This run uses the ASAP7 PDK with modified .lib files. The gates' delay, capacitance and power values were changed, so the results differ from those of the original ASAP7. The other PDK files (.lef, .gds, wire RC) are unchanged.

[src/rtl/im_pkg.sv]
// Shared types and helpers for the boot-loadable instruction memory.
// Holds the boot FSM encoding, default widths, NOP encoding and parity helper.
package im_pkg;

    typedef enum logic [1:0] {
        ST_IDLE  = 2'd0,
        ST_LOAD  = 2'd1,
        ST_READY = 2'd2
    } im_state_e;

    localparam int DEF_ADDR_W = 8;
    localparam int DEF_INST_W = 16;

    localparam logic [15:0] NOP_ENC = 16'h0000;

    // Even parity: the stored bit makes the total count of ones even.
    // Zero-extension by the caller leaves the result unchanged.
    function automatic logic calc_parity(input logic [63:0] word);
        return ^word;
    endfunction

endpackage

[src/rtl/im_bootload_ram.sv]
// Single-write, single-registered-read instruction array for im_bootload.
// With IM_PARITY_EN defined, a parity column is stored and checked on read.
module im_bootload_ram
    import im_pkg::*;
#(
    parameter int INST_W = DEF_INST_W,
    parameter int DEPTH  = 256,
    parameter int AW     = 8
) (
    input  logic              clk,
    input  logic              we,
    input  logic [AW-1:0]     waddr,
    input  logic [INST_W-1:0] wdata,
    input  logic              re,
    input  logic [AW-1:0]     raddr,
    output logic [INST_W-1:0] rdata,
    output logic              rd_par_err
);

    // No reset on the array or the read register so the tools can map both
    // onto a block RAM; the top masks rdata until a real fetch has happened.
    logic [INST_W-1:0] mem [DEPTH];

    always_ff @(posedge clk) begin
        if (we) begin
            mem[waddr] <= wdata;
        end
    end

    always_ff @(posedge clk) begin
        if (re) begin
            rdata <= mem[raddr];
        end
    end

`ifdef IM_PARITY_EN
    logic par_mem [DEPTH];

    always_ff @(posedge clk) begin
        if (we) begin
            par_mem[waddr] <= calc_parity(64'(wdata));
        end
    end

    always_ff @(posedge clk) begin
        if (re) begin
            rd_par_err <= (calc_parity(64'(mem[raddr])) != par_mem[raddr]);
        end
    end
`else
    assign rd_par_err = 1'b0;
`endif

endmodule

[src/rtl/im_bootload.sv]
// Instruction memory loaded at run time over a valid/ready boot port.
// Optional per-word parity checking is enabled by defining IM_PARITY_EN.
module im_bootload
    import im_pkg::*;
#(
    parameter int                ADDR_W   = DEF_ADDR_W,
    parameter int                INST_W   = DEF_INST_W,
    parameter int                DEPTH    = 1 << ADDR_W,
    parameter logic [INST_W-1:0] NOP_WORD = INST_W'(NOP_ENC)
) (
    input  logic              clk,
    input  logic              rst_n,
    input  logic              load_start,
    input  logic              ld_valid,
    input  logic [INST_W-1:0] ld_data,
    input  logic              ld_last,
    output logic              ld_ready,
    output logic [ADDR_W:0]   ld_count,
    output logic              ld_err,
    output logic              boot_done,
    input  logic              fetch_en,
    input  logic [ADDR_W-1:0] pc_in,
    output logic [INST_W-1:0] inst,
    output logic              inst_valid,
    output logic              par_err
);

    localparam int              MEM_AW    = (DEPTH > 1) ? $clog2(DEPTH) : 1;
    localparam logic [MEM_AW-1:0] LAST_ADDR = MEM_AW'(DEPTH - 1);

    im_state_e         state, state_nxt;
    logic [MEM_AW-1:0] wptr;
    logic              handshake;
    logic              at_last_addr;
    logic              pc_in_range;
    logic              ram_re;
    logic              nop_sel;
    logic [INST_W-1:0] ram_rdata;
    logic              ram_par_err;

    assign handshake    = ld_valid & ld_ready;
    assign at_last_addr = (wptr == LAST_ADDR);
    assign pc_in_range  = ({1'b0, pc_in} < (ADDR_W + 1)'(DEPTH));
    assign ram_re       = (state == ST_READY) && fetch_en && pc_in_range;

    always_ff @(posedge clk or negedge rst_n) begin
        if (!rst_n) begin
            state <= ST_IDLE;
        end else begin
            state <= state_nxt;
        end
    end

    always_comb begin
        state_nxt = state;
        unique case (state)
            ST_IDLE:  if (load_start) state_nxt = ST_LOAD;
            ST_LOAD:  if (handshake && (ld_last || at_last_addr)) state_nxt = ST_READY;
            ST_READY: if (load_start) state_nxt = ST_LOAD;
            default:  state_nxt = ST_IDLE;
        endcase
    end

    always_comb begin
        ld_ready  = 1'b0;
        boot_done = 1'b0;
        unique case (state)
            ST_LOAD:  ld_ready  = 1'b1;
            ST_READY: boot_done = 1'b1;
            default:  ;
        endcase
    end

    // A full array without ld_last is an overflow; the FSM leaves LOAD on the same edge.
    always_ff @(posedge clk or negedge rst_n) begin
        if (!rst_n) begin
            wptr     <= '0;
            ld_count <= '0;
            ld_err   <= 1'b0;
        end else if (load_start && (state != ST_LOAD)) begin
            wptr     <= '0;
            ld_count <= '0;
            ld_err   <= 1'b0;
        end else if (handshake) begin
            wptr     <= wptr + 1'b1;
            ld_count <= ld_count + 1'b1;
            if (!ld_last && at_last_addr) begin
                ld_err <= 1'b1;
            end
        end
    end

    // nop_sel masks the unreset RAM output whenever no in-range fetch is held.
    always_ff @(posedge clk or negedge rst_n) begin
        if (!rst_n) begin
            nop_sel    <= 1'b1;
            inst_valid <= 1'b0;
        end else if (state != ST_READY) begin
            nop_sel    <= 1'b1;
            inst_valid <= 1'b0;
        end else if (fetch_en) begin
            nop_sel    <= !pc_in_range;
            inst_valid <= 1'b1;
        end
    end

    assign inst    = nop_sel ? NOP_WORD : ram_rdata;
    assign par_err = nop_sel ? 1'b0 : ram_par_err;

    im_bootload_ram #(
        .INST_W (INST_W),
        .DEPTH  (DEPTH),
        .AW     (MEM_AW)
    ) u_ram (
        .clk        (clk),
        .we         (handshake),
        .waddr      (wptr),
        .wdata      (ld_data),
        .re         (ram_re),
        .raddr      (pc_in[MEM_AW-1:0]),
        .rdata      (ram_rdata),
        .rd_par_err (ram_par_err)
    );

endmodule
[config.mk]
export PLATFORM = asap7
export DESIGN_NAME = im_bootload
export DESIGN_NICKNAME = d
export VERILOG_FILES = /design/src/rtl/im_pkg.sv /design/src/rtl/im_bootload_ram.sv /design/src/rtl/im_bootload.sv
export SDC_FILE = /design/constraint.sdc
export NUM_CORES = 2
export LEC_CHECK = 0
export ABC_CLOCK_PERIOD_IN_PS = 420
export BC_NLDM_LIB_FILES = /design/modified/asap7sc7p5t_AO_RVT_FF_nldm_211120.lib /design/modified/asap7sc7p5t_INVBUF_RVT_FF_nldm_220122.lib /design/modified/asap7sc7p5t_OA_RVT_FF_nldm_211120.lib /design/modified/asap7sc7p5t_SIMPLE_RVT_FF_nldm_211120.lib /design/modified/asap7sc7p5t_SEQ_RVT_FF_nldm_220123.lib
export BUFFER_PORTS_ARGS = -buffer_cell BUFx2_ASAP7_75t_R
export CORE_MARGIN = 1.2
export CORE_UTILIZATION = 43
export CORNER = BC
export CTS_CLUSTER_SIZE = 24
export DETAILED_ROUTE_END_ITERATION = 8
export GPL_ROUTABILITY_DRIVEN = 0
export PLACE_DENSITY = 0.72
export SLEW_MARGIN = 20
export SYNTH_ARGS = -nofsm -noshare
export SYNTH_HDL_FRONTEND = slang
export SYNTH_SLANG_ARGS = --single-unit
[constraint.sdc]
# times in ps, capacitances in fF
create_clock -name clk -period 420 [get_ports clk]
set_input_delay 63 -clock clk [delete_from_list [all_inputs] [get_ports clk]]
set_output_delay 63 -clock clk [all_outputs]
set_load 2 [all_outputs]
[asap7_excerpts/config.mk]
# Excerpt of asap7/config.mk
# The design's config.mk overrides what is set with ?=.
export DONT_USE_CELLS          = *x1p*_ASAP7* *xp*_ASAP7*
export DONT_USE_CELLS          += SDF* ICG*
export IO_PLACER_H             ?= M4
export IO_PLACER_V             ?= M5
export MIN_ROUTING_LAYER       ?= M2
export MIN_CLK_ROUTING_LAYER   ?= M4
export MAX_ROUTING_LAYER       ?= M7
[asap7_excerpts/tech.lef]
# Excerpt of asap7/lef/asap7_tech_1x_201209.lef
LAYER M2
  TYPE ROUTING ;
  DIRECTION HORIZONTAL ;
  WIDTH 0.018 ;
  PITCH 0.045 0.036 ;
END M2
LAYER M3
  TYPE ROUTING ;
  DIRECTION VERTICAL ;
  PITCH 0.036 ;
  WIDTH 0.018 ;
END M3
LAYER M4
  TYPE ROUTING ;
  DIRECTION HORIZONTAL ;
  PITCH 0.048 ;
  WIDTH 0.024 ;
END M4
LAYER M5
  TYPE ROUTING ;
  DIRECTION VERTICAL ;
  PITCH 0.048 ;
  WIDTH 0.024 ;
END M5
LAYER M6
  TYPE ROUTING ;
  DIRECTION HORIZONTAL ;
  PITCH 0.064 ;
  WIDTH 0.032 ;
END M6
LAYER M7
  TYPE ROUTING ;
  DIRECTION VERTICAL ;
  PITCH 0.064 ;
  WIDTH 0.032 ;
  TYPE ROUTING ;
  DIRECTION VERTICAL ;
END M7
# Excerpt of asap7/lef/asap7sc7p5t_28_R_1x_220121a.lef
SITE asap7sc7p5t
  CLASS CORE ;
  SIZE 0.054 BY 0.270 ;
END asap7sc7p5t
[asap7_excerpts/setRC.tcl]
# Excerpt of asap7/setRC.tcl
# Resistance in kohm and capacitance in fF, per um of wire. Final timing uses extracted values instead.
set_layer_rc -layer M2 -resistance 4.62311E-02 -capacitance 1.84542E-01
set_layer_rc -layer M3 -resistance 3.63251E-02 -capacitance 1.53955E-01
set_layer_rc -layer M4 -resistance 2.03083E-02 -capacitance 1.89434E-01
set_layer_rc -layer M5 -resistance 1.93005E-02 -capacitance 1.71593E-01
set_layer_rc -layer M6 -resistance 1.18619E-02 -capacitance 1.76146E-01
set_layer_rc -layer M7 -resistance 1.25311E-02 -capacitance 1.47030E-01
set_wire_rc -signal -resistance 3.23151E-02 -capacitance 1.73323E-01
set_wire_rc -clock -resistance 5.13971E-02 -capacitance 1.44549E-01
[asap7_excerpts/modified/cells.lib]
/* modified .lib: these are not the original PDK's values */
/* Excerpt of the modified library that the flow read. Cells: for some kinds of gate, the type with
   the most total area after synthesis. Some cells of the worst setup path after layout are
   included. Delay tables are given for some arcs of that path, cut to the rows and columns near its
   slews and loads. Where several tables fit an arc's edges, the slowest sets its delay; tables that
   set no delay on this path are left out. Further tables are examples, with their first few index
   points only. All files have the units and conditions of the first. Everything else is left out.
   */
/* /design/modified/asap7sc7p5t_AO_RVT_FF_nldm_211120.lib (modified) */
library (asap7sc7p5t_AO_RVT_FF_nldm_211120) {
  delay_model : table_lookup;
  capacitive_load_unit (1,ff);
  leakage_power_unit : "1pW";
  time_unit : "1ps";
  voltage_unit : "1V";
  nom_voltage : 0.77;
  lu_table_template (delay_template_7x7_x1) {
    variable_1 : input_net_transition;
    variable_2 : total_output_net_capacitance;
  }
  power_lut_template (power_template_7x7_x1) {
    variable_1 : input_transition_time;
    variable_2 : total_output_net_capacitance;
  }
  cell (AO21x1_ASAP7_75t_R) {
    area : 0.08748;
    leakage_power () {
      value : 86.1159;
    }
    pin (Y) {
      direction : output;
      function : "(A1 * A2) + (B)";
      max_capacitance : 46.08;
      internal_power () {
        related_pin : "B";
        when : "(!A1 * !A2)";
        rise_power (power_template_7x7_x1) {
          index_1 ("5, 10");
          index_2 ("0.72, 1.44, 2.88");
          values ( \
            "0.151967, 0.159116, 0.165316", \
            "0.14467, 0.150553, 0.15697" \
          );
        }
      }
    }
    pin (A1) {
      direction : input;
      capacitance : 0.564207;
    }
    pin (A2) {
      direction : input;
      capacitance : 0.577097;
    }
    pin (B) {
      direction : input;
      capacitance : 0.577361;
    }
  }
  cell (AO32x1_ASAP7_75t_R) {
    area : 0.11664;
    pin (Y) {
      direction : output;
      function : "(A1 * A2 * A3) + (B1 * B2)";
      max_capacitance : 46.08;
      timing () {
        related_pin : "A2";
        timing_sense : positive_unate;
        timing_type : combinational;
        when : "(A1 * A3 * B1 * !B2)";
        cell_fall (delay_template_7x7_x1) {
          index_1 ("10, 20");
          index_2 ("1.44, 2.88, 5.76");
          values ( \
            "15.9721, 18.7121, 23.5384", \
            "17.5062, 20.2269, 25.0528" \
          );
        }
      }
    }
    pin (A1) {
      direction : input;
      capacitance : 0.505899;
    }
    pin (A2) {
      direction : input;
      capacitance : 0.427461;
    }
    pin (A3) {
      direction : input;
      capacitance : 0.470878;
    }
    pin (B1) {
      direction : input;
      capacitance : 0.442177;
    }
    pin (B2) {
      direction : input;
      capacitance : 0.403211;
    }
  }
}
/* /design/modified/asap7sc7p5t_INVBUF_RVT_FF_nldm_220122.lib (modified) */
library (asap7sc7p5t_INVBUF_RVT_FF_nldm_211120) {
  lu_table_template (delay_template_7x7_x1) {
    variable_1 : input_net_transition;
    variable_2 : total_output_net_capacitance;
  }
  cell (BUFx2_ASAP7_75t_R) {
    area : 0.0729;
    leakage_power () {
      value : 118.291;
    }
    pin (Y) {
      direction : output;
      function : "A";
      max_capacitance : 92.16;
    }
    pin (A) {
      direction : input;
      capacitance : 0.525108;
    }
  }
  cell (BUFx3_ASAP7_75t_R) {
    area : 0.08748;
    pin (Y) {
      direction : output;
      function : "A";
      max_capacitance : 92.16;
      timing () {
        related_pin : "A";
        timing_sense : positive_unate;
        timing_type : combinational;
        cell_rise (delay_template_7x7_x1) {
          index_1 ("40, 80");
          index_2 ("2.88, 5.76, 11.52");
          values ( \
            "14.5787, 16.6017, 20.2977", \
            "17.842, 19.9195, 23.6295" \
          );
        }
      }
    }
    pin (A) {
      direction : input;
      capacitance : 0.631097;
    }
  }
  cell (INVx11_ASAP7_75t_R) {
    area : 0.18954;
    pin (Y) {
      direction : output;
      function : "!A";
      max_capacitance : 368.64;
      timing () {
        related_pin : "A";
        timing_sense : negative_unate;
        timing_type : combinational;
        cell_rise (delay_template_7x7_x1) {
          index_1 ("160, 320");
          index_2 ("46.08, 92.16");
          values ( \
            "50.4007, 72.3394", \
            "68.3072, 98.0903" \
          );
        }
      }
    }
    pin (A) {
      direction : input;
      capacitance : 6.40087;
    }
  }
  cell (INVx1_ASAP7_75t_R) {
    area : 0.04374;
    leakage_power () {
      value : 45.0104;
    }
    pin (Y) {
      direction : output;
      function : "!A";
      max_capacitance : 46.08;
    }
    pin (A) {
      direction : input;
      capacitance : 0.622182;
    }
  }
}
/* /design/modified/asap7sc7p5t_OA_RVT_FF_nldm_211120.lib (modified) */
library (asap7sc7p5t_OA_RVT_FF_nldm_211120) {
  lu_table_template (delay_template_7x7_x1) {
    variable_1 : input_net_transition;
    variable_2 : total_output_net_capacitance;
  }
  cell (OA211x2_ASAP7_75t_R) {
    area : 0.11664;
    leakage_power () {
      value : 108.771;
    }
    pin (Y) {
      direction : output;
      function : "(A1 * B * C) + (A2 * B * C)";
      max_capacitance : 92.16;
      timing () {
        related_pin : "A2";
        timing_sense : positive_unate;
        timing_type : combinational;
        cell_rise (delay_template_7x7_x1) {
          index_1 ("40, 80");
          index_2 ("1.44, 2.88, 5.76");
          values ( \
            "22.2318, 24.6205, 28.5838", \
            "26.75, 29.1684, 33.0902" \
          );
        }
      }
    }
    pin (A1) {
      direction : input;
      capacitance : 0.514108;
    }
    pin (A2) {
      direction : input;
      capacitance : 0.541898;
    }
    pin (B) {
      direction : input;
      capacitance : 0.415166;
    }
    pin (C) {
      direction : input;
      capacitance : 0.424898;
    }
  }
}
/* /design/modified/asap7sc7p5t_SIMPLE_RVT_FF_nldm_211120.lib (modified) */
library (asap7sc7p5t_SIMPLE_RVT_FF_nldm_250407) {
  lu_table_template (delay_template_7x7) {
    variable_1 : input_net_transition;
    variable_2 : total_output_net_capacitance;
  }
  power_lut_template (power_template_7x7) {
    variable_1 : input_transition_time;
    variable_2 : total_output_net_capacitance;
  }
  cell (AND2x2_ASAP7_75t_R) {
    area : 0.08748;
    cell_leakage_power : 107.84;
    leakage_power () {
      value : 107.84;
    }
    pin (Y) {
      direction : output;
      function : "(A * B)";
      max_capacitance : 92.16;
      timing () {
        related_pin : "A";
        timing_sense : positive_unate;
        timing_type : combinational;
        cell_rise (delay_template_7x7) {
          index_1 ("5, 10");
          index_2 ("1.44, 2.88");
          values ( \
            "11.8744, 13.9077", \
            "12.667, 14.6983" \
          );
        }
      }
    }
    pin (A) {
      direction : input;
      capacitance : 0.401524;
    }
    pin (B) {
      direction : input;
      capacitance : 0.409678;
    }
  }
  cell (NAND2x1_ASAP7_75t_R) {
    area : 0.08748;
    cell_leakage_power : 126.329;
    leakage_power () {
      value : 126.329;
    }
    pin (Y) {
      direction : output;
      function : "(!A) + (!B)";
      max_capacitance : 46.08;
      timing () {
        related_pin : "A";
        timing_sense : negative_unate;
        timing_type : combinational;
        cell_rise (delay_template_7x7) {
          index_1 ("5, 10, 20");
          index_2 ("0.72, 1.44, 2.88");
          values ( \
            "5.89375, 7.41547, 10.3735", \
            "7.13942, 8.67023, 11.6484", \
            "9.34367, 11.1651, 14.2606" \
          );
        }
      }
    }
    pin (A) {
      direction : input;
      capacitance : 0.863184;
    }
    pin (B) {
      direction : input;
      capacitance : 0.86444;
    }
  }
  cell (NOR2x1_ASAP7_75t_R) {
    area : 0.08748;
    cell_leakage_power : 46.7904;
    leakage_power () {
      value : 46.7904;
    }
    pin (Y) {
      direction : output;
      function : "(!A * !B)";
      max_capacitance : 46.08;
      timing () {
        related_pin : "A";
        timing_sense : negative_unate;
        timing_type : combinational;
        cell_rise (delay_template_7x7) {
          index_1 ("5, 10");
          index_2 ("0.72, 1.44, 2.88");
          values ( \
            "5.90341, 7.54702, 10.7617", \
            "6.96379, 8.65986, 11.8906" \
          );
        }
      }
      internal_power () {
        related_pin : "B";
        rise_power (power_template_7x7) {
          index_1 ("5, 10");
          index_2 ("0.72, 1.44");
          values ( \
            "0.821716, 0.840705", \
            "0.800602, 0.816351" \
          );
        }
      }
    }
    pin (A) {
      direction : input;
      capacitance : 0.860658;
    }
    pin (B) {
      direction : input;
      capacitance : 0.87231;
    }
  }
  cell (OR2x2_ASAP7_75t_R) {
    area : 0.08748;
    cell_leakage_power : 134.567;
    leakage_power () {
      value : 134.567;
    }
    pin (Y) {
      direction : output;
      function : "(A) + (B)";
      max_capacitance : 92.16;
    }
    pin (A) {
      direction : input;
      capacitance : 0.505225;
    }
    pin (B) {
      direction : input;
      capacitance : 0.503397;
    }
  }
  cell (OR4x1_ASAP7_75t_R) {
    area : 0.10206;
    pin (Y) {
      direction : output;
      function : "(A) + (B) + (C) + (D)";
      max_capacitance : 46.08;
      timing () {
        related_pin : "B";
        timing_sense : positive_unate;
        timing_type : combinational;
        cell_fall (delay_template_7x7) {
          index_1 ("5, 10, 20");
          index_2 ("1.44, 2.88");
          values ( \
            "21.8289, 25.6844", \
            "22.6003, 26.4551", \
            "24.3495, 28.2061" \
          );
        }
      }
    }
    pin (A) {
      direction : input;
      capacitance : 0.578098;
    }
    pin (B) {
      direction : input;
      capacitance : 0.540008;
    }
    pin (C) {
      direction : input;
      capacitance : 0.538854;
    }
    pin (D) {
      direction : input;
      capacitance : 0.55479;
    }
  }
  cell (TIEHIx1_ASAP7_75t_R) {
    area : 0.04374;
    cell_leakage_power : 1.53943;
    leakage_power () {
      value : 1.53943;
    }
    pin (H) {
      direction : output;
      function : "1";
    }
  }
  cell (XNOR2x2_ASAP7_75t_R) {
    area : 0.16038;
    cell_leakage_power : 160.54;
    leakage_power () {
      value : 160.54;
    }
    pin (Y) {
      direction : output;
      function : "(A * B) + (!A * !B)";
      max_capacitance : 92.16;
      timing () {
        related_pin : "A";
        timing_sense : non_unate;
        timing_type : combinational;
        cell_rise (delay_template_7x7) {
          index_1 ("5, 10, 20");
          index_2 ("1.44, 2.88, 5.76");
          values ( \
            "15.9662, 17.7121, 20.8466", \
            "16.8558, 18.6059, 21.7373", \
            "18.4129, 20.1608, 23.3002" \
          );
        }
      }
    }
    pin (A) {
      direction : input;
      capacitance : 0.725101;
    }
    pin (B) {
      direction : input;
      capacitance : 0.679608;
    }
  }
}
/* /design/modified/asap7sc7p5t_SEQ_RVT_FF_nldm_220123.lib (modified) */
library (asap7sc7p5t_SEQ_RVT_FF_nldm_220123) {
  lu_table_template (delay_template_7x7) {
    variable_1 : input_net_transition;
    variable_2 : total_output_net_capacitance;
  }
  power_lut_template (passive_power_template_7x1) {
    variable_1 : input_transition_time;
  }
  cell (DFFHQNx1_ASAP7_75t_R) {
    area : 0.2916;
    leakage_power () {
      value : 317.973;
    }
    pin (QN) {
      direction : output;
      function : "IQN";
      max_capacitance : 46.08;
      timing () {
        related_pin : "CLK";
        timing_sense : non_unate;
        timing_type : rising_edge;
        cell_rise (delay_template_7x7) {
          index_1 ("5, 10, 20");
          index_2 ("0.72, 1.44, 2.88");
          values ( \
            "38.143, 41.9074, 48.0622", \
            "39.9204, 43.6398, 49.8016", \
            "42.8176, 46.5842, 52.7379" \
          );
        }
      }
    }
    pin (CLK) {
      direction : input;
      capacitance : 0.475029;
      internal_power () {
        when : "(!D * !QN)";
        fall_power (passive_power_template_7x1) {
          index_1 ("5, 10, 20");
          values ( \
            "0.963518, 0.955741, 0.948819" \
          );
        }
      }
    }
    pin (D) {
      direction : input;
      capacitance : 0.565429;
    }
    ff (IQN,IQNN) {
      clocked_on : "CLK";
      next_state : "!D";
    }
  }
}
# results with the modified .lib
* Word-level counts from Yosys, hierarchy flattened
Memory sizes are Yosys's and may differ from the RTL's. A register that Yosys moved wholly into a read port is not among the register bits.
Index checks and enable logic that the tools add are counted.
** Word-level totals
- Register bits :: 22
- Bits in writable memories :: 4096
- Input bits :: 30
- Output and inout bits :: 30
- Memories :: 1
** Operators by class
- Add/subtract/negate cells :: 2
- Eq/ne operators :: 7
- Muxes and demuxes :: 19
- Bitwise operators :: 1
- Reductions and logical operators :: 13
** Memories
- u_ram.mem :: depth 256, bits a word 16, read ports 1, clocked after memory_dff 1, wr ports 1, RTL line im_bootload_ram.sv:22 : logic [INST_W-1:0] mem [DEPTH];
** Operator list (count)
- 9-bit two-way mux :: 2
- 16-bit two-way mux :: 1
- 8-bit two-way mux :: 2
- 1-bit two-way mux :: 11
- 9-bit by 1-bit adder with 9-bit output (second input constant) :: 1
- 8-bit by 1-bit adder with 8-bit output (second input constant) :: 1
- 8-bit equality test (second input constant) :: 1
- 2-bit nonzero test :: 3
- 1-bit logical AND :: 4
- 2-bit two-way mux :: 2
- 2-bit by 1-bit inequality test with 1-bit output (second input constant) :: 2
- 2-bit inequality test (second input constant) :: 2
- 2-bit one-hot mux with 2 select lines :: 1
- 2-bit AND reduction :: 2
- 2-bit by 1-bit equality test with 1-bit output (second input constant) :: 1
- 2-bit equality test (second input constant) :: 1
- 2-bit zero test :: 1
- 2-bit OR reduction :: 1
- 1-bit bitwise AND :: 1
- 1-bit zero test :: 1
- 1-bit logical OR :: 1

* Depth between registers and ports, before layout
- Word-level depth :: 6
- Depth in mapped cells :: 13

* Hierarchy
From an unflattened synthesis, not the netlist that was laid out.
** Second synthesis, totals
- Cell total of the unflattened synthesis :: 21346
- Area, all modules :: 2766.482 µm²
** By module, submodules not included
- im_bootload_ram :: times used 1, cells an instance 21209, area an instance 2748.243 µm², sequential area each 1199.059 µm²
- im_bootload :: times used 1, cells an instance 137, area an instance 18.240 µm², sequential area each 8.340 µm²

* Worst setup path before layout
No wires, ideal clock.
- Path type :: input to register
- Start :: in pc_in[1]
- End :: reg u_ram.rdata[13] (read register of u_ram.mem)
- Setup time :: 17.1 ps
- Arrival time :: 220.8 ps
- Setup slack :: 182.2 ps
- Stages :: 11
- Buffers on the path :: 5
- Cells stage by stage :: BUFx6f BUFx3 BUFx2 BUFx3 NAND2x2 BUFx3 OA211x2 AO221x1 OA211x2 OAI22x1 OA222x2
** RTL lines
- start: declaration :: RTL line im_bootload.sv:22 : input logic [ADDR_W-1:0] pc_in,
- end: declaration :: RTL line im_bootload_ram.sv:16 : output logic [INST_W-1:0] rdata,

* Use of the excerpt's cells after synthesis
** Cells by type
- DFFHQNx1 :: count 4112, area 1199.059 µm²
- AO21x1 :: count 4731, area 413.868 µm²
- NOR2x1 :: count 4107, area 359.280 µm²
- BUFx2 :: count 2108, area 153.673 µm²
- OA211x2 :: count 1125, area 131.220 µm²
- NAND2x1 :: count 1151, area 100.689 µm²
- OR2x2 :: count 704, area 61.586 µm²
- AND2x2 :: count 624, area 54.588 µm²
- INVx1 :: count 718, area 31.405 µm²
- OR4x1 :: count 183, area 18.677 µm²
- BUFx3 :: count 115, area 10.060 µm²
- AO32x1 :: count 46, area 5.365 µm²
- XNOR2x2 :: count 2, area 0.321 µm²
- TIEHIx1 :: count 1, area 0.044 µm²
- types not in the excerpt (30) :: count 1540, area 218.044 µm²
- all cells :: count 21267, area 2757.880 µm²

* Slew, load and delay along the final worst setup path
With extracted wires. A load is pins plus wire; the timer also models wire resistance, so a delay can differ from the table's value at that load.
** Start of the path
- Path type :: input to register
- Arrival at the input port :: 63.0 ps
** Arc by arc
- BUFx8 :: pins A to Y, edge in and out fall to fall, input wire delay 0.1 ps, input transition 0.2 ps, fanout 71, load capacitance 100.79 fF, arc delay 15.7 ps
- INVx11 :: pins A to Y, edge in and out fall to rise, input wire delay 69.6 ps, input transition 216.5 ps, fanout 25, load capacitance 47.83 fF, arc delay 50.7 ps
- BUFx6f :: pins A to Y, edge in and out rise to rise, input wire delay 1.1 ps, input transition 83.0 ps, fanout 12, load capacitance 22.43 fF, arc delay 18.3 ps
- BUFx3 :: pins A to Y, edge in and out rise to rise, input wire delay 13.6 ps, input transition 46.6 ps, fanout 10, load capacitance 11.33 fF, arc delay 20.0 ps
- BUFx6f :: pins A to Y, edge in and out rise to rise, input wire delay 1.7 ps, input transition 19.9 ps, fanout 28, load capacitance 26.11 fF, arc delay 11.9 ps
- OA211x2 :: pins A2 to Y, edge in and out rise to rise, input wire delay 15.4 ps, input transition 51.3 ps, fanout 1, load capacitance 0.97 fF, arc delay 22.7 ps
- AOI211x1 :: pins B to Y, edge in and out rise to fall, input wire delay 0.1 ps, input transition 9.1 ps, fanout 1, load capacitance 1.29 fF, arc delay 6.1 ps
- OR4x1 :: pins B to Y, edge in and out fall to fall, input wire delay 0.2 ps, input transition 18.9 ps, fanout 1, load capacitance 2.59 fF, arc delay 26.9 ps
- AO32x1 :: pins A2 to Y, edge in and out fall to fall, input wire delay 0.8 ps, input transition 17.4 ps, fanout 1, load capacitance 5.74 fF, arc delay 23.8 ps
- OA211x2 :: pins B to Y, edge in and out fall to fall, input wire delay 2.0 ps, input transition 24.3 ps, fanout 1, load capacitance 2.75 fF, arc delay 27.9 ps
- OR3x1 :: pins A to Y, edge in and out fall to fall, input wire delay 0.9 ps, input transition 16.7 ps, fanout 1, load capacitance 0.58 fF, arc delay 16.9 ps
- OA211x2 :: pins C to Y, edge in and out fall to fall, input wire delay 0.1 ps, input transition 7.2 ps, fanout 1, load capacitance 0.80 fF, arc delay 21.8 ps
** End of the path
- Arrival time :: 431.3 ps
- Data required time :: 490.6 ps
- Setup slack :: 59.3 ps

# results with the modified .lib
==> flow_metrics.env <==
export IMPL_hold_viol_final=0
export IMPL_grt_pass1_wl_um=102000
export IMPL_start_util_pct=43.1
export IMPL_hpwl_um=44400
export IMPL_dieWidth_um=82.5
export IMPL_seq_area_frac_synth_pct=43.8
export IMPL_syn_to_final_growth_pct=2.04
export IMPL_power_density_nw_per_um2=13500
export IMPL_cts_tree="done"
export IMPL_crit_arrival_ps=431
export IMPL_cp_required_ps=491
export IMPL_dieArea_um2=6800
export IMPL_rsz0062_at_grt="false"
export IMPL_grt_max_degree=97
export IMPL_cts_hold_buf=69
export IMPL_finalSetupViolCount=0
export IMPL_post_drt_wl_per_cell_um=3.41
export IMPL_holdCritPathClass="in2reg"
export IMPL_grtUsageTotal_pct=12.2
export IMPL_core_um2=6400
export IMPL_fin_skew_ps=14.7
export IMPL_cts_setup_buffers=0
export IMPL_outcome="finished clean"
export IMPL_clk_pin_slew_ps=12
export IMPL_path_depth=12
export IMPL_dieHeight_um=82.5
export IMPL_start_kind="input port"
export IMPL_critPathMaxFanout=71
export IMPL_drive_above_1_share_pct=19.3
export IMPL_n_antenna_cell=0
export IMPL_cpMaxStageDelayCell="INVx11"
export IMPL_drt_pass1_iterations=8
export IMPL_endpoint_kind="register"
export IMPL_hold_depth=4
export IMPL_antenna_left=0
export IMPL_cts_sinks=4134
export IMPL_peakVddDrop_uv=6280
export IMPL_synth_seq_cells=4134
export IMPL_postSynthAreaPerCell_um2=0.130
export IMPL_netlist_area_um2=2760
export IMPL_numCtsBuffers=222
export IMPL_rows=296
export IMPL_clk_path_buf_depth=4
export IMPL_tns_ps=0
export IMPL_drv_cap=0
export IMPL_drt_initial_drc_count=5391
export IMPL_final_cells=21200
export IMPL_root_buffer="BUFx16f"
export IMPL_ff2ff_setup_slack_ps=86
export IMPL_worstMarginPinSlew_ps=242
export IMPL_ys_warnings_count=1
export IMPL_crit_chain="BUFx8, INVx11, BUFx6f, BUFx3, BUFx6f, OA211x2, AOI211x1, OR4x1, AO32x1, OA211x2, OR3x1, OA211x2"
export IMPL_critPathMaxStageDelay_ps=51
export IMPL_vias=189000
export IMPL_critPathKind="in2reg"
export IMPL_worst_path_buf_inv=5
export IMPL_period_needed_ps=361
export IMPL_postLayoutCoreUtil_pct=44.0
export IMPL_via_per_inst=8.93
export IMPL_clk_latency_ps=81
export IMPL_timing_fmax_mhz=2770
export IMPL_path_delay_family="buffers and inverters"
export IMPL_dp_cells=20700
export IMPL_rr_worst_depth=8
export IMPL_htreeDepth=4
export IMPL_slew_headroom_pct=24.4
export IMPL_first_global_vias=158000
export IMPL_drv_slew=0
export IMPL_min_period_over_period_pct=85.9
export IMPL_drc=0
export IMPL_ios=60
export IMPL_portBuffers=58
export IMPL_p_leak_nw=2590
export IMPL_synthCells=21300
export IMPL_finalWirelength_um=72300
export IMPL_netlist_cell_type_count=44
export IMPL_nets=20000
export IMPL_fill_cells=28800
export IMPL_critPathMostFrequentCell="OA211x2"
export IMPL_ctsResizeCount=0
export IMPL_overflow=0
==> worst reg2reg max path: cells and delay by family, from the launching register on <==
family,cells,stage delay [ps]
AOI/OAI and AO/OA,1,11
buffers and inverters,3,73
and+or+nand+nor,4,179
DFF,1,55
==> through the flow <==
stage          setup slack [ps]  cell area, µm²  total power, mW  hold slack (ps)
2_1_floorplan               182            2760             23.5             33.9
4_1_cts                    84.0            2810             38.0           0.0832
5_1_grt                    79.1            2810             38.5             15.7
3_5_place_dp               27.8            2690             24.1             44.1
6_report                   59.3            2810             38.0             24.4
3_3_place_gp               29.6            2690             24.1             44.2
==> layer usage <==
metal	GRT usage (%)	vias to the layer above	routed length (µm)
M7	0.0789	-	54
M6	0.0253	8	44
M5	1.81	32	1660
M4	3.77	1055	10500
M3	24.3	13800	34000
M2	29.2	105000	26000
M1	-	68900	-
==> cell usage after synthesis (all sizes together) <==
| master | number | area, µm² |
|---|---|---|
| BUF | 2255 | 168 |
| NOR2 | 4107 | 359 |
| OAI21 | 314 | 36.6 |
| AO31 | 1 | 0.233 |
| OR2 | 704 | 61.6 |
| OR3 | 71 | 6.21 |
| NAND2 | 1152 | 101 |
| DFFHQN | 4112 | 1200 |
| OA222 | 3 | 0.525 |
| OAI22 | 7 | 1.02 |
| OA33 | 115 | 16.8 |
| AO22 | 10 | 1.31 |
| AO21 | 4731 | 414 |
| AO33 | 114 | 16.6 |
| OA211 | 1125 | 131 |
| TIEHI | 1 | 0.0437 |
| OA22 | 3 | 0.437 |
| AND5 | 1 | 0.117 |
| AO32 | 46 | 5.37 |
| OR5 | 2 | 0.233 |
| OA21 | 23 | 2.35 |
| AND4 | 14 | 1.43 |
| OA221 | 47 | 11.0 |
| OR4 | 183 | 18.7 |
| AOI211 | 403 | 70.5 |
| AND2 | 627 | 55.0 |
| AO222 | 5 | 0.875 |
| AND3 | 215 | 18.8 |
| AOI21 | 4 | 0.467 |
| DFFASRHQN | 22 | 8.34 |
| XNOR2 | 2 | 0.321 |
| TIELO | 1 | 0.0437 |
| AO221 | 120 | 17.5 |
| INV | 722 | 31.7 |
| AOI221 | 1 | 0.204 |
| AO211 | 4 | 0.933 |
==> report_power, final <==
part	internal (mW)	leakage [nW]	switching, mW
Sequential	20.2	1080	0.164
Clock	9.34	165	5.13
Combinational	1.52	1350	1.67
Total	31.1	2590	6.96
==> registers in the layout, indices dropped and copies added, names as in the netlist <==
register     count
inst_valid       1
ld_count         9
ld_err           1
nop_sel          1
state            2
u_ram.mem     4096
u_ram.rdata     16
wptr             8
==> cell usage in the layout (no fill, tap or decap), types with 17 or more instances in the layout <==
cell	instances
BUFx2	158
NOR2x1	4106
BUFx12	34
AO32x1	46
OR2x2	704
AND3x1	215
OA221x2	47
OA211x2	1125
AO21x1	4731
INVx1	717
OR4x1	183
BUFx16f	17
OAI21x1	314
DFFHQNx1	4112
DFFASRHQNx1	22
TIEHIx1	22
BUFx24	215
AND2x2	623
INVx3	22
BUFx6f	136
OR3x1	71
AOI211x1	403
BUFx3	480
OA33x2	115
OA21x2	23
AO33x2	114
AO221x1	120
NAND2x1	1151
BUFx4f	37
==> worst paths after layout <==
path | from | to
setup / recovery | pc_in[0] | u_ram.rdata[10]$_DFFE_PP_
hold / removal | ld_data[4] | u_ram.mem[76][4]$_DFFE_PP_
setup reg to reg | state[0]$_DFFE_PN0P_ | u_ram.mem[133][5]$_DFFE_PP_
hold reg to reg | u_ram.mem[125][13]$_DFFE_PP_ | u_ram.mem[125][13]$_DFFE_PP_
max in group asynchronous | rst_n | nop_sel$_DFFE_PN1P_
min in group asynchronous | rst_n | wptr[7]$_DFFE_PN0P_
==> cell families after synthesis <==
group           synth area share (%)
compound gates                  26.4
simple gates                    22.6
flops                           43.8
buf+inv                         7.25
xor+xnor                      0.0116
other cells                  0.00317
==> cell type report <==
class / count / area (µm²) / area share, %
Clock buffer: 354 / 115 / 4.10
Clock inverter: 38 / 7.39 / 0.263
Inverter: 722 / 32.1 / 1.14
Multi-Input combinational cell: 14200 / 1350 / 48.0
Sequential cell: 4134 / 1210 / 42.9
Tap cell: 1039 / 30.3 / 1.08
Tie cell: 23 / 1.01 / 0.0357
Timing Repair Buffer: 727 / 70.2 / 2.49
No activity file was read; power rests on OpenSTA's default activity.
